[src/rtl/alu_src_mux_pipe.sv]
// Registered ALU operand select: picks a register operand or an extended immediate
// and delivers it through a 2-entry skid buffer with a valid/ready handshake.
module alu_src_mux_pipe #(
  parameter int WIDTH   = 32,
  parameter int NUM_SRC = 4,
  parameter int IMM_W   = 16,
  localparam int SEL_W  = $clog2(NUM_SRC + 1)
) (
  input  logic                     clk,
  input  logic                     rst_n,
  input  logic                     in_valid,
  output logic                     in_ready,
  input  logic [SEL_W-1:0]         ALUSrc,
  input  logic [NUM_SRC*WIDTH-1:0] mux_in,
  input  logic [IMM_W-1:0]         imm_in,
  input  logic                     imm_sext,
  output logic                     out_valid,
  input  logic                     out_ready,
  output logic [WIDTH-1:0]         mux_out,
  output logic                     sel_err
);

  localparam logic [SEL_W-1:0] IMM_SEL = SEL_W'(NUM_SRC);

  logic [WIDTH-1:0] imm_ext;
  logic [WIDTH-1:0] sel_data;
  logic             sel_bad;

  logic             main_valid, skid_valid;
  logic [WIDTH-1:0] main_data, skid_data;
  logic             main_err, skid_err;
  logic             accept, drain;

  generate
    if (IMM_W < WIDTH) begin : g_ext
      assign imm_ext = {{(WIDTH-IMM_W){imm_sext & imm_in[IMM_W-1]}}, imm_in};
    end else begin : g_noext
      assign imm_ext = imm_in;
    end
  endgenerate

  // Selects above NUM_SRC yield zero data and raise the error flag instead of aliasing.
  always_comb begin
    sel_data = '0;
    sel_bad  = 1'b0;
    if (ALUSrc == IMM_SEL) begin
      sel_data = imm_ext;
    end else if (ALUSrc > IMM_SEL) begin
      sel_bad = 1'b1;
    end else begin
      for (int k = 0; k < NUM_SRC; k++) begin
        if (ALUSrc == SEL_W'(k)) sel_data = mux_in[k*WIDTH +: WIDTH];
      end
    end
  end

  assign in_ready  = !skid_valid;
  assign accept    = in_valid && in_ready;
  assign drain     = main_valid && out_ready;

  always_ff @(posedge clk or negedge rst_n) begin
    if (!rst_n) begin
      main_valid <= 1'b0;
      main_data  <= '0;
      main_err   <= 1'b0;
      skid_valid <= 1'b0;
      skid_data  <= '0;
      skid_err   <= 1'b0;
    end else begin
      if (drain && skid_valid) begin
        // in_ready is low whenever the skid is full, so no accept can collide here
        main_data  <= skid_data;
        main_err   <= skid_err;
        skid_valid <= 1'b0;
      end else if (accept && (!main_valid || drain)) begin
        main_valid <= 1'b1;
        main_data  <= sel_data;
        main_err   <= sel_bad;
      end else if (accept) begin
        skid_valid <= 1'b1;
        skid_data  <= sel_data;
        skid_err   <= sel_bad;
      end else if (drain) begin
        main_valid <= 1'b0;
      end
    end
  end

  assign out_valid = main_valid;
  assign mux_out   = main_data;
  assign sel_err   = main_err;

endmodule

[config.mk]
export PLATFORM = asap7
export DESIGN_NAME = alu_src_mux_pipe
export DESIGN_NICKNAME = d
export VERILOG_FILES = /design/src/rtl/alu_src_mux_pipe.sv
export SDC_FILE = /design/constraint.sdc
export NUM_CORES = 1
export LEC_CHECK = 0
export BUFFER_PORTS_ARGS = -buffer_cell BUFx2_ASAP7_75t_R
export CELL_PAD_IN_SITES_DETAIL_PLACEMENT = 1
export CELL_PAD_IN_SITES_GLOBAL_PLACEMENT = 1
export CORE_MARGIN = 2.5
export CORE_UTILIZATION = 29
export CORNER = WC
export DETAILED_ROUTE_END_ITERATION = 16
export GPL_TIMING_DRIVEN = 0
export HOLD_SLACK_MARGIN = 12.0
export PLACE_DENSITY = 0.72
export SETUP_SLACK_MARGIN = 15.0
export SLEW_MARGIN = 20
export SYNTH_ARGS = -nofsm -noshare
export SYNTH_HDL_FRONTEND = slang
export SYNTH_SLANG_ARGS = --single-unit
[constraint.sdc]
# times in ps, capacitances in fF
create_clock -name clk -period 520 [get_ports clk]
set_clock_uncertainty 15 [all_clocks]
set_input_delay 52 -clock clk [delete_from_list [all_inputs] [get_ports clk]]
set_output_delay 52 -clock clk [all_outputs]
set_load 2 [all_outputs]
[asap7_excerpts/config.mk]
# Excerpt of asap7/config.mk
# A value set with ?= is a default, which the design's own settings replace.
export DONT_USE_CELLS          = *x1p*_ASAP7* *xp*_ASAP7*
export DONT_USE_CELLS          += SDF* ICG*
export IO_PLACER_H             ?= M4
export IO_PLACER_V             ?= M5
export PLACE_DENSITY ?= 0.60
export MIN_ROUTING_LAYER       ?= M2
export MIN_CLK_ROUTING_LAYER   ?= M4
export MAX_ROUTING_LAYER       ?= M7
[asap7_excerpts/tech.lef]
# Excerpt of asap7/lef/asap7_tech_1x_201209.lef
LAYER M1
  TYPE ROUTING ;
  DIRECTION VERTICAL ;
  PITCH 0.036 ;
  WIDTH 0.018 ;
END M1
LAYER M2
  TYPE ROUTING ;
  DIRECTION HORIZONTAL ;
  WIDTH 0.018 ;
  PITCH 0.045 0.036 ;
END M2
LAYER M3
  TYPE ROUTING ;
  DIRECTION VERTICAL ;
  PITCH 0.036 ;
  WIDTH 0.018 ;
END M3
LAYER M4
  TYPE ROUTING ;
  DIRECTION HORIZONTAL ;
  PITCH 0.048 ;
  WIDTH 0.024 ;
END M4
LAYER M5
  TYPE ROUTING ;
  DIRECTION VERTICAL ;
  PITCH 0.048 ;
  WIDTH 0.024 ;
END M5
LAYER M6
  TYPE ROUTING ;
  DIRECTION HORIZONTAL ;
  PITCH 0.064 ;
  WIDTH 0.032 ;
END M6
LAYER M7
  TYPE ROUTING ;
  DIRECTION VERTICAL ;
  PITCH 0.064 ;
  WIDTH 0.032 ;
  TYPE ROUTING ;
  DIRECTION VERTICAL ;
END M7
# Excerpt of asap7/lef/asap7sc7p5t_28_R_1x_220121a.lef
SITE asap7sc7p5t
  CLASS CORE ;
  SIZE 0.054 BY 0.270 ;
END asap7sc7p5t
[asap7_excerpts/setRC.tcl]
# Excerpt of asap7/setRC.tcl
# kohm/um and fF/um, for estimates until the routed wires are extracted.
set_layer_rc -layer M2 -resistance 4.62311E-02 -capacitance 1.84542E-01
set_layer_rc -layer M3 -resistance 3.63251E-02 -capacitance 1.53955E-01
set_layer_rc -layer M4 -resistance 2.03083E-02 -capacitance 1.89434E-01
set_layer_rc -layer M5 -resistance 1.93005E-02 -capacitance 1.71593E-01
set_layer_rc -layer M6 -resistance 1.18619E-02 -capacitance 1.76146E-01
set_layer_rc -layer M7 -resistance 1.25311E-02 -capacitance 1.47030E-01
set_wire_rc -signal -resistance 3.23151E-02 -capacitance 1.73323E-01
set_wire_rc -clock -resistance 5.13971E-02 -capacitance 1.44549E-01
[asap7_excerpts/cells.lib]
/* An excerpt, not the whole library; the values are those that the flow read. It holds, for a
   selection of cell families, the type with the most instances after synthesis of the first run.
   Some cells of the worst setup path after synthesis of the first run are included. Some of that
   path's arcs have their delay table, with only the index points near the path's slews and loads.
   Where several tables fit an arc's edges, the slowest sets its delay; tables that set no delay on
   this path are left out. Units and nominal conditions, the same in each file, are given once.
   Other cells, attributes and tables are omitted. */
/* asap7/lib/NLDM/asap7sc7p5t_AO_RVT_SS_nldm_211120.lib.gz */
library (asap7sc7p5t_AO_RVT_SS_nldm_211120) {
  delay_model : table_lookup;
  capacitive_load_unit (1,ff);
  leakage_power_unit : "1pW";
  time_unit : "1ps";
  voltage_unit : "1V";
  nom_temperature : 100;
  nom_voltage : 0.63;
  operating_conditions (PVT_0P63V_100C) {
    process : 1;
    temperature : 100;
    voltage : 0.63;
  }
  cell (AO21x1_ASAP7_75t_R) {
    area : 0.08748;
    leakage_power () {
      value : 1595.57;
    }
    pin (Y) {
      direction : output;
      function : "(A1 * A2) + (B)";
      max_capacitance : 46.08;
    }
    pin (A1) {
      direction : input;
      capacitance : 0.514506;
      rise_capacitance : 0.514506;
      fall_capacitance : 0.50706;
    }
    pin (A2) {
      direction : input;
      capacitance : 0.528252;
      rise_capacitance : 0.528014;
      fall_capacitance : 0.528252;
    }
    pin (B) {
      direction : input;
      capacitance : 0.529141;
      rise_capacitance : 0.525341;
      fall_capacitance : 0.529141;
    }
  }
}
/* asap7/lib/NLDM/asap7sc7p5t_INVBUF_RVT_SS_nldm_220122.lib.gz */
library (asap7sc7p5t_INVBUF_RVT_SS_nldm_211120) {
  lu_table_template (delay_template_7x7_x1) {
    variable_1 : input_net_transition;
    variable_2 : total_output_net_capacitance;
  }
  cell (BUFx6f_ASAP7_75t_R) {
    area : 0.1458;
    pin (Y) {
      direction : output;
      function : "A";
      max_capacitance : 184.32;
      timing () {
        related_pin : "A";
        timing_sense : positive_unate;
        timing_type : combinational;
        cell_rise (delay_template_7x7_x1) {
          index_1 ("40, 80");
          index_2 ("5.76, 11.52, 23.04");
          values ( \
            "36.4116, 43.1712, 55.8653", \
            "45.89, 52.7456, 65.4894" \
          );
        }
      }
    }
    pin (A) {
      direction : input;
      capacitance : 1.11924;
      rise_capacitance : 1.11924;
      fall_capacitance : 1.11802;
    }
  }
}
/* asap7/lib/NLDM/asap7sc7p5t_OA_RVT_SS_nldm_211120.lib.gz */
library (asap7sc7p5t_OA_RVT_SS_nldm_211120) {
  lu_table_template (delay_template_7x7_x1) {
    variable_1 : input_net_transition;
    variable_2 : total_output_net_capacitance;
  }
  cell (OA21x2_ASAP7_75t_R) {
    area : 0.10206;
    pin (Y) {
      direction : output;
      function : "(A1 * B) + (A2 * B)";
      max_capacitance : 92.16;
      timing () {
        related_pin : "B";
        timing_sense : positive_unate;
        timing_type : combinational;
        when : "(A1 * !A2)";
        cell_rise (delay_template_7x7_x1) {
          index_1 ("20, 40, 80");
          index_2 ("1.44, 2.88");
          values ( \
            "35.238, 41.0318", \
            "40.1875, 45.9779", \
            "48.4416, 54.4008" \
          );
        }
      }
    }
    pin (A1) {
      direction : input;
      capacitance : 0.513005;
      rise_capacitance : 0.508331;
      fall_capacitance : 0.513005;
    }
    pin (A2) {
      direction : input;
      capacitance : 0.542924;
      rise_capacitance : 0.542924;
      fall_capacitance : 0.542145;
    }
    pin (B) {
      direction : input;
      capacitance : 0.531608;
      rise_capacitance : 0.531608;
      fall_capacitance : 0.525547;
    }
  }
}
/* asap7/lib/NLDM/asap7sc7p5t_SEQ_RVT_SS_nldm_220123.lib */
library (asap7sc7p5t_SEQ_RVT_SS_nldm_220123) {
  lu_table_template (delay_template_7x7) {
    variable_1 : input_net_transition;
    variable_2 : total_output_net_capacitance;
  }
  cell (DFFASRHQNx1_ASAP7_75t_R) {
    area : 0.37908;
    leakage_power () {
      value : 4004.39;
    }
    pin (QN) {
      direction : output;
      function : "IQN";
      max_capacitance : 46.08;
      timing () {
        related_pin : "CLK";
        timing_sense : non_unate;
        timing_type : rising_edge;
        cell_rise (delay_template_7x7) {
          index_1 ("5, 10, 20");
          index_2 ("1.44, 2.88, 5.76");
          values ( \
            "83.5419, 97.0244, 119.339", \
            "85.3986, 98.8772, 121.191", \
            "89.1247, 102.605, 124.919" \
          );
        }
      }
    }
    pin (CLK) {
      direction : input;
      capacitance : 0.433982;
      rise_capacitance : 0.433982;
      fall_capacitance : 0.433396;
    }
    pin (D) {
      direction : input;
      capacitance : 0.527811;
      rise_capacitance : 0.527811;
      fall_capacitance : 0.521693;
    }
    pin (RESETN) {
      direction : input;
      capacitance : 0.704025;
      rise_capacitance : 0.704025;
      fall_capacitance : 0.701066;
    }
    pin (SETN) {
      direction : input;
      capacitance : 1.02641;
      rise_capacitance : 1.02641;
      fall_capacitance : 1.0259;
    }
    ff (IQN,IQNN) {
      clear : "!SETN";
      clocked_on : "CLK";
      next_state : "!D";
      preset : "!RESETN";
    }
  }
}
/* asap7/lib/NLDM/asap7sc7p5t_SIMPLE_RVT_SS_nldm_211120.lib.gz */
library (asap7sc7p5t_SIMPLE_RVT_SS_nldm_211120) {
  lu_table_template (delay_template_7x7_x1) {
    variable_1 : input_net_transition;
    variable_2 : total_output_net_capacitance;
  }
  cell (AND2x2_ASAP7_75t_R) {
    area : 0.08748;
    leakage_power () {
      value : 2258.46;
    }
    pin (Y) {
      direction : output;
      function : "(A * B)";
      max_capacitance : 92.16;
    }
    pin (A) {
      direction : input;
      capacitance : 0.447496;
      rise_capacitance : 0.447496;
      fall_capacitance : 0.437154;
    }
    pin (B) {
      direction : input;
      capacitance : 0.490388;
      rise_capacitance : 0.489888;
      fall_capacitance : 0.490388;
    }
  }
  cell (NAND2x1_ASAP7_75t_R) {
    area : 0.08748;
    pin (Y) {
      direction : output;
      function : "(!A) + (!B)";
      max_capacitance : 46.08;
      timing () {
        related_pin : "B";
        timing_sense : negative_unate;
        timing_type : combinational;
        cell_rise (delay_template_7x7_x1) {
          index_1 ("10, 20, 40");
          index_2 ("0.72, 1.44");
          values ( \
            "13.9611, 18.9133", \
            "17.548, 22.3197", \
            "23.1055, 29.3877" \
          );
        }
      }
    }
    pin (A) {
      direction : input;
      capacitance : 0.924899;
      rise_capacitance : 0.924899;
      fall_capacitance : 0.89242;
    }
    pin (B) {
      direction : input;
      capacitance : 0.924444;
      rise_capacitance : 0.924352;
      fall_capacitance : 0.924444;
    }
  }
  cell (OR3x1_ASAP7_75t_R) {
    area : 0.08748;
    pin (Y) {
      direction : output;
      function : "(A) + (B) + (C)";
      max_capacitance : 46.08;
      timing () {
        related_pin : "C";
        timing_sense : positive_unate;
        timing_type : combinational;
        cell_fall (delay_template_7x7_x1) {
          index_1 ("10, 20, 40");
          index_2 ("1.44, 2.88");
          values ( \
            "49.8127, 58.8612", \
            "51.8108, 60.8392", \
            "55.4759, 64.4735" \
          );
        }
      }
    }
    pin (A) {
      direction : input;
      capacitance : 0.549179;
      rise_capacitance : 0.549179;
      fall_capacitance : 0.548439;
    }
    pin (B) {
      direction : input;
      capacitance : 0.510903;
      rise_capacitance : 0.504309;
      fall_capacitance : 0.510903;
    }
    pin (C) {
      direction : input;
      capacitance : 0.511424;
      rise_capacitance : 0.50249;
      fall_capacitance : 0.511424;
    }
  }
}
-- The excerpt's cells in the synthesized netlist of the first run
- instances and area (cell ; count ; area (um2)):
    AO21x1 ; 103 ; 9.010
    AND2x2 ; 77 ; 6.736
    DFFASRHQNx1 ; 68 ; 25.777
    OA21x2 ; 56 ; 5.715
    NAND2x1 ; 34 ; 2.974
    OR3x1 ; 14 ; 1.225
    BUFx6f ; 5 ; 0.729
    types not in the excerpt (23) ; 266 ; 26.492
    all cells ; 623 ; 78.659

-- Cell delays on the worst setup path before layout of the first run
Ideal clock, no wire load.
- path kind: register to register
- clock arrival at the launching flip-flop: 0.0 ps
- arcs (cell ; arc ; transitions ; slew at the input (ps) ; fanout ; load capacitance (fF) ; cell delay (ps)):
    DFFASRHQNx1 ; CLK -> QN ; rise -> rise ; 0.0 ; 3 ; 3.49 ; 99.9
    BUFx6f ; A -> Y ; rise -> rise ; 70.4 ; 10 ; 7.15 ; 45.3
    NAND2x2 ; A -> Y ; rise -> fall ; 24.9 ; 3 ; 1.88 ; 16.5
    OR3x1 ; C -> Y ; fall -> fall ; 15.4 ; 3 ; 2.13 ; 55.2
    BUFx6f ; A -> Y ; fall -> fall ; 32.7 ; 10 ; 5.57 ; 36.3
    BUFx3 ; A -> Y ; fall -> fall ; 17.1 ; 10 ; 9.24 ; 44.1
    NAND2x1 ; B -> Y ; fall -> rise ; 37.5 ; 1 ; 0.53 ; 20.8
    OA21x2 ; B -> Y ; rise -> rise ; 27.7 ; 1 ; 0.53 ; 33.5
- arrival time: 351.7 ps
- required time: 470.9 ps
- setup slack: 119.2 ps

==> flow_summary.yaml, run 1 <==
outcome:
  status: "completed"
final_layout:
  final-instance-count-excl-fill: 1029
  design_area_sq_um: 102
  final_util: 0.384
  diodes: 0
  layout_commonest_cell: "BUFx2"
  final-seq-area_sq_um: 25.8
  layout_common_cells: "243 x BUFx2, 103 x AO21x1, 77 x AND2x2, 68 x DFFASRHQNx1, 68 x TIEHIx1"
  multi_input_area_sq_um: 45.7
  nFillCells: 1731
  drive_gt1_frac: 0.485
  areaGrowthSynthToFinish_pct: 30.0
  final_nets: 1058
grt:
  grt_start_max_net_pins: 33
  grt.overflow.total: 0
  grt_pass1_vias: 6862
  track_usage: 0.0732
  grt_pass1_wl_um: 4140
synth:
  ys_seq_elements: 68
  async_flop_share: 1.00
  synthCells: 623
  syn_avg_cell_area_sq_um: 0.126
  synth_warnings: 1
  ys.flop_type: "DFFASRHQNx1"
  yosysUniqueCellTypes: 30
  seq_area_frac_synth: 0.328
  netlist_area_sq_um: 78.7
clock_tree:
  cts_tree: "built"
  insertion_delay_ps: 92
  clock-sinks: 68
  cts_hold_buf: 11
  htree_num_levels: 3
  cts_resized: 0
  cts_buffers: 9
  clockRootBuffer: "BUFx4"
  clockBufferDepth: 2
  path_clk_slew_ps: 34
  postCtsSetupBuffers: 0
floorplan:
  die_x_um: 21.5
  dieArea_sq_um: 461
  chipHeight_um: 21.5
  rows: 60
  start_util: 0.296
  ioPinCount: 187
  core_sq_um: 266
power:
  ir_worst_vdd_v: 0.00343
  swShare: 0.377
  leakage_nw: 1050
  p_int_uw: 462
  pwr-share-comb: 0.558
  powerDensity_nw_per_um2: 7280
  total_power_uw: 744
  switchingPower_uw: 280
  p_seq_frac: 0.326
  pwr-share-clk: 0.116
hold_path:
  min_from: "mux_in[101]"
  min_path_cells: 3
  min_to: "skid_data[5]$_DFFE_PN0P_"
  hp-class: "input pin to flip-flop"
worst_setup_path:
  startpoint_type: "flip-flop"
  worstPathArrival_ps: 378
  r2r_slack_ps: 92
  timing.rr.end: "skid_data[3]$_DFFE_PN0P_"
  r2r-start: "skid_valid$_DFFE_PN0P_"
  path_max_fanout: 10
  reg2reg_depth: 7
  cp-end-kind: "output port"
  critPathKind: "flip-flop to output port"
  critPathRequiredTime_ps: 453
detailed_routing:
  ant_nets: 0
  drtIter0Drc: 243
  route.detailed.drc: 0
  drt-total-wl_um: 2890
  vias: 7308
  via_per_inst: 7.10
  drt_pass1_iterations: 4
  avgRoutedWirePerCell_um: 2.81
placed_design:
  hpwl_um: 2370
  dp.cells: 997
  gp_congestion: 0.563
  place_area_sq_um: 99.2
  numPortBuffers: 185
sta:
  setup_tns_ps: 0
  worstMarginPinSlew_ps: 100
  clock.fmax_mhz: 2250
  finalHoldViolations: 0
  post-route-min-period_ps: 445
  setup_viol: 0
  rsz0062_at_grt: "no"
  post-route-period-util: 0.855
  relSlewSlack: 0.688
  drv_slew: 0
job:
  maxCapViolCount: 0
-- how the worst max path moves through the flow --
stage,from,cells past startpoint,slack [ps],end
after floorplan,skid_valid$_DFFE_PN0P_,7,119,skid_data[23]$_DFFE_PN0P_
after global placement,skid_valid$_DFFE_PN0P_,7,102,skid_data[28]$_DFFE_PN0P_
after detailed placement,skid_valid$_DFFE_PN0P_,7,99,skid_data[3]$_DFFE_PN0P_
after CTS,out_valid$_DFFE_PN0P_,5,74,out_valid
after global routing,out_valid$_DFFE_PN0P_,5,60,out_valid
final,out_valid$_DFFE_PN0P_,5,75,out_valid
-- synth_stat cells, types with 20 or more instances --
cell type	number	area (sq um)
AO21x1	103	9.01
AND2x2	77	6.74
DFFASRHQNx1	68	25.8
OA21x2	56	5.72
INVx1	46	2.01
AO221x1	45	6.56
BUFx2	41	2.99
NAND2x1	34	2.97
AND3x1	24	2.10
AND4x1	23	2.35
NOR2x1	20	1.75
-- sequential cells by signal (all words and copies together), names as in the netlist --
signal and count:
skid_data 32, skid_err 1, out_valid 1, sel_err 1, mux_out 32, skid_valid 1
-- routing by layer --
metal,up-vias,GRT usage,routed length [um]
M5,0,0.0318,192
M2,3947,0.150,1030
M1,2739,-,-
M7,-,0,0
M3,485,0.140,1300
M4,137,0.0372,364
M6,0,0,0
-- logic make-up (layout without fill, tap and decap cells) --
| kind of cell | after synthesis | in the layout | synth area share |
|---|---|---|---|
| compound gates | 244 | 244 | 0.349 |
| other cells | 1 | 68 | 0.000556 |
| flops | 68 | 68 | 0.328 |
| buf+inv | 108 | 327 | 0.0906 |
| simple gates | 202 | 202 | 0.232 |
-- per-stage QoR --
| step | hold WS, ps | setup slack [ps] |
|---|---|---|
| final | 15.4 | 75.2 |
| after global placement | 73.4 | 102 |
| after CTS | 13.5 | 73.7 |
| after detailed placement | 44.1 | 99.4 |
| after global routing | 12.4 | 60.3 |
| after floorplan | 8.75 | 119 |
-- cell type report --
cell class / count / area share
Tie cell: 68 / 0.0291
Multi-Input combinational cell: 446 / 0.447
Sequential cell: 68 / 0.252
Inverter: 47 / 0.0202
Clock buffer: 13 / 0.0158
Tap cell: 120 / 0.0342
Timing Repair Buffer: 205 / 0.151
Clock inverter: 1 / 0.000713
Buffer: 61 / 0.0495
-- critical path, stage by stage (launching register included) --
cell and delay [ps]:
DFFASRHQNx1 96, BUFx6f 40, INVx1 19, BUFx3 44, BUFx4f 45, BUFx2 38
-- power by group through the flow --
stage / logic (mW) / registers (mW) / clock network, mW
finish: 0.415 / 0.243 / 0.0863
global route: 0.437 / 0.247 / 0.0906
global placement: 0.411 / 0.245 / 0
floorplan: 0.314 / 0.242 / 0
detailed placement: 0.415 / 0.246 / 0
CTS: 0.417 / 0.243 / 0.0870
Note: power is estimated with default switching activity, not from simulation.
==> run 2, diff against run 1 <==
CORE_ASPECT_RATIO = 0.7   (was not set)
GPL_ROUTABILITY_DRIVEN = 0   (was not set)
==> run 2 against run 1 <==
Power about the same. Utilization increased by 0.15 points. First-iteration DRC count decreased by 11%. Worst hold slack improved by 1.3 ps. Worst setup slack got worse by 7.7 ps. Sequential cell count unchanged. Global-route usage increased by 0.33 points. Register-to-register slack about the same. Sequential share of layout area about the same. Sequential power about the same. Critical path depth unchanged. Highest routed layer is now M6.
==> flow_summary.yaml, run 2 (synthesis results as in run 1) <==
clock_tree:
  clock-sinks: 68
  insertion_delay_ps: 96
  htree_num_levels: 3
  cts_buffers: 9
  path_clk_slew_ps: 38
  cts_tree: "built"
  clockBufferDepth: 2
  clockRootBuffer: "BUFx4"
placed_design:
  place_area_sq_um: 98.7
  numPortBuffers: 185
  hpwl_um: 2450
  dpl_worst_slack_ps: 96.9
  dp.cells: 977
floorplan:
  rows: 50
  core_sq_um: 265
  chipHeight_um: 18.8
  ioPinCount: 187
  dieArea_sq_um: 464
  die_x_um: 24.7
  start_util: 0.297
detailed_routing:
  drt-m2-wl_um: 1190
  vias: 7445
  highest_layer: "M6"
  avgRoutedWirePerCell_um: 2.99
  route.detailed.drc: 0
  wl_m3_um: 1180
  drt-total-wl_um: 3040
  via_per_inst: 7.32
  drt_pass1_iterations: 4
  dr_wl_m4_um: 487
  drtIter0Drc: 216
  ant_nets: 0
sta:
  drv_slew: 0
  worstMarginPinSlew_ps: 104
  finalHoldViolations: 0
  setup_viol: 0
  clock.fmax_mhz: 2210
  post-route-min-period_ps: 453
  relSlewSlack: 0.674
  worst_slack_ps: 67.5
  rsz0062_at_grt: "no"
  post-route-period-util: 0.870
  setup_tns_ps: 0
  whs_ps: 16.8
final_layout:
  drive_gt1_frac: 0.490
  diodes: 0
  final_util: 0.386
  areaGrowthSynthToFinish_pct: 29.9
  layout_commonest_cell: "BUFx2"
  nFillCells: 1764
  final_nets: 1064
  final-instance-count-excl-fill: 1017
  layout_common_cells: "249 x BUFx2, 103 x AO21x1, 77 x AND2x2, 68 x DFFASRHQNx1, 68 x TIEHIx1"
  design_area_sq_um: 102
power:
  total_power_uw: 743
  powerDensity_nw_per_um2: 7280
  leakage_nw: 1050
  ir_worst_vdd_v: 0.00215
worst_setup_path:
  cp-end-kind: "output port"
  reg2reg_depth: 7
  path_max_fanout: 10
  critPathRequiredTime_ps: 453
  r2r_slack_ps: 91
  critPathKind: "flip-flop to output port"
  timing.rr.end: "skid_data[9]$_DFFE_PN0P_"
  worstPathArrival_ps: 386
  r2r-start: "skid_valid$_DFFE_PN0P_"
  startpoint_type: "flip-flop"
outcome:
  status: "completed"
grt:
  grt_pass1_vias: 6820
  track_usage: 0.0765
  grt_start_max_net_pins: 32
  grt.overflow.total: 0
  grt_pass1_wl_um: 4280
hold_path:
  hp-class: "input pin to asynchronous set/reset pin"
job:
  maxCapViolCount: 0
-- run 2: changes by cell type in the layout (fill, tap and decap cells not counted) --
cell,before,now
BUFx2,243,249
BUFx8,4,0
CKINVDCx5p33,0,1
INVx3,1,3
INVx4,0,2
INVx5,0,1
-- run 2: worst max-delay path, stage by stage (launching register included) --
cell and delay (ps):
DFFASRHQNx1 98, BUFx6f 40, INVx1 19, BUFx3 44, BUFx4f 46, BUFx2 39
-- run 2: how the worst max path moves through the flow --
| stage | endpoint | from | slack [ps] | cells past startpoint |
|---|---|---|---|---|
| finish | out_valid | out_valid$_DFFE_PN0P_ | 67 | 5 |
| global route | out_valid | out_valid$_DFFE_PN0P_ | 53 | 5 |
| CTS | out_valid | out_valid$_DFFE_PN0P_ | 66 | 5 |
| detailed placement | mux_out[11]$_DFFE_PN0P_ | skid_valid$_DFFE_PN0P_ | 97 | 6 |
| global placement | mux_out[5]$_DFFE_PN0P_ | skid_valid$_DFFE_PN0P_ | 101 | 6 |
| floorplan | skid_data[23]$_DFFE_PN0P_ | skid_valid$_DFFE_PN0P_ | 119 | 7 |
-- run 2: cell type report --
class | count | area, sq um | area share
Buffer | 61 | 5.06 | 0.0495
Clock buffer | 9 | 0.919 | 0.00899
Clock inverter | 7 | 0.816 | 0.00799
Inverter | 47 | 2.07 | 0.0203
Multi-Input combinational cell | 446 | 45.7 | 0.447
Sequential cell | 68 | 25.8 | 0.252
Tap cell | 100 | 2.92 | 0.0285
Tie cell | 68 | 2.97 | 0.0291
Timing Repair Buffer | 211 | 15.9 | 0.156
-- run 2: what timing repair did --
action,CTS,global route
endpoints found under the hold margin,82,5
resized for setup,0,0
hold buffers,20,4
endpoints found under the setup margin,0,0
setup buffers,0,0
-- run 2: power by group --
group | internal [mW] | switching (mW) | total, mW
Combinational | 0.212 | 0.207 | 0.420
Sequential | 0.206 | 0.0366 | 0.243
Clock | 0.0300 | 0.0502 | 0.0802
Total | 0.449 | 0.294 | 0.743
-- run 2: metal layers --
layer,up-vias,global-route usage
M6,0,0
M1,2753,-
M2,4009,0.178
M3,572,0.124
M4,109,0.0504
M5,2,0.0264
M7,-,0
==> run 3, diff against run 2 <==
CELL_PAD_IN_SITES_GLOBAL_PLACEMENT = 2   (was 1)
HOLD_SLACK_MARGIN = 6.0   (was 12.0)
PLACE_DENSITY = 0.83   (was 0.72)
==> run 3 against run 2 <==
Count of clock-buffer cells in the layout up 2. Combinational power decreased by 1%. Sequential power hardly changed. Power up 0.16%. Clock power is 6.2% higher. Global-route usage down 0.12 points. Cell area fell by 1.0%. Worst setup slack better by 5.2 ps. Worst hold slack worse by 3.8 ps. Utilization fell by 0.40 points. Critical path type unchanged. Highest routed layer is now M5.
==> flow_summary.yaml, run 3 (synthesis results as in run 1) <==
outcome:
  status: "completed"
power:
  pwr-share-comb: 0.559
  switchingPower_uw: 289
  ir_worst_vdd_v: 0.00211
  powerDensity_nw_per_um2: 7370
  pwr-share-clk: 0.114
  p_seq_frac: 0.327
  leakage_nw: 1040
  p_int_uw: 455
  swShare: 0.388
detailed_routing:
  avgRoutedWirePerCell_um: 2.98
  drt_pass1_iterations: 6
  route.detailed.drc: 0
  vias: 7365
  ant_nets: 0
  drt-total-wl_um: 2990
  via_per_inst: 7.34
  drtIter0Drc: 153
sta:
  relSlewSlack: 0.666
  drv_slew: 0
  setup_tns_ps: 0
  post-route-period-util: 0.860
  worstMarginPinSlew_ps: 107
  rsz0062_at_grt: "no"
  finalHoldViolations: 0
  clock.fmax_mhz: 2240
  post-route-min-period_ps: 447
  setup_viol: 0
final_layout:
  diodes: 0
  final-seq-area_sq_um: 25.8
  final-instance-count-excl-fill: 1003
  nFillCells: 1732
  layout_common_cells: "235 x BUFx2, 103 x AO21x1, 77 x AND2x2, 68 x DFFASRHQNx1, 68 x TIEHIx1"
  final_nets: 1050
  final_util: 0.382
  design_area_sq_um: 101
  layout_commonest_cell: "BUFx2"
  drive_gt1_frac: 0.482
  areaGrowthSynthToFinish_pct: 28.5
  multi_input_area_sq_um: 45.7
placed_design:
  numPortBuffers: 185
  place_area_sq_um: 98.7
  hpwl_um: 2430
  dp.cells: 977
clock_tree:
  htree_num_levels: 3
  path_clk_slew_ps: 35
  cts_buffers: 9
  clockBufferDepth: 2
  clock-sinks: 68
  cts_tree: "built"
  clockRootBuffer: "BUFx4"
  cts_resized: 0
  insertion_delay_ps: 93
grt:
  grt.overflow.total: 0
  grt_start_max_net_pins: 32
  track_usage: 0.0753
  grt_pass1_wl_um: 4210
  grt_pass1_vias: 6677
worst_setup_path:
  cp-end-kind: "output port"
  startpoint_type: "flip-flop"
  critPathKind: "flip-flop to output port"
  max_stage_delay_ps: 96
  crit_slowest_cell: "DFFASRHQNx1"
  worstPathArrival_ps: 380
  path_max_fanout: 10
  critPathRequiredTime_ps: 453
  crit_path_cell_trace: "BUFx6f, INVx1, BUFx3, BUFx4f, BUFx2"
floorplan:
  core_sq_um: 265
  rows: 50
  die_x_um: 24.7
  ioPinCount: 187
  chipHeight_um: 18.8
  start_util: 0.297
  dieArea_sq_um: 464
hold_path:
  hp-class: "input pin to flip-flop"
job:
  maxCapViolCount: 0
-- run 3: changes by cell type in the layout (fill, tap and decap cells not counted) --
cell | before | now
BUFx2 | 249 | 235
CKINVDCx5p33 | 1 | 0
INVx4 | 2 | 0
INVx5 | 1 | 2
BUFx8 | 0 | 2
-- run 3: per-layer routing --
metal,track usage,up-vias,wire [um]
M7,0,-,0
M3,0.122,551,1150
M2,0.174,3967,1190
M6,0,0,0
M4,0.0491,122,468
M5,0.0282,0,183
M1,-,2725,-
-- run 3: power groups by stage --
stage | combinational (mW) | sequential, mW | clock (mW)
6_report | 0.416 | 0.243 | 0.0852
5_1_grt | 0.438 | 0.246 | 0.0897
4_1_cts | 0.418 | 0.243 | 0.0860
3_5_place_dp | 0.416 | 0.246 | 0
3_3_place_gp | 0.412 | 0.246 | 0
2_1_floorplan | 0.314 | 0.242 | 0
-- run 3: path summary, 6_finish.rpt --
check | startpoint | end | slack (ps) | cells after the start
setup / recovery | out_valid$_DFFE_PN0P_ | out_valid | 73 | 5
hold / removal | imm_in[4] | mux_out[4]$_DFFE_PN0P_ | 13 | 3
setup reg to reg | skid_valid$_DFFE_PN0P_ | skid_data[28]$_DFFE_PN0P_ | 88 | 7
hold reg to reg | sel_err$_DFFE_PN0P_ | sel_err$_DFFE_PN0P_ | 69 | 1
max in group asynchronous | rst_n | out_valid$_DFFE_PN0P_ | 397 | 5
min in group asynchronous | rst_n | skid_data[27]$_DFFE_PN0P_ | 14 | 4
-- run 3: cell type report --
type                    instances  area share
tie cells                      68      0.0294
well taps                     100      0.0288
repair buffers                197       0.147
clock buffers                  11      0.0125
plain buffers                  61      0.0501
multi-input cells             446       0.452
clock inverters                 5     0.00418
inverters                      47      0.0205
flip-flops and latches         68       0.255
-- run 3: worst max-delay path: cells and delay by family, from the launching register on --
family	cells	cell delay, ps
buffers and inverters	5	188
DFF	1	96
-- run 3: repair_timing --
| action | in CTS | in global routing |
|---|---|---|
| endpoints found under the hold margin | 40 | 6 |
| setup buffers | 0 | 0 |
| hold buffers | 5 | 5 |
-- run 3: through the flow --
stage               hold slack (ps)  worst slack (ps)  power (mW)
detailed placement             47.0               101       0.662
floorplan                      8.75               119       0.556
CTS                            6.17              69.0       0.747
global placement               68.7               103       0.658
finish                         12.9              72.7       0.745
global route                   7.15              53.3       0.774
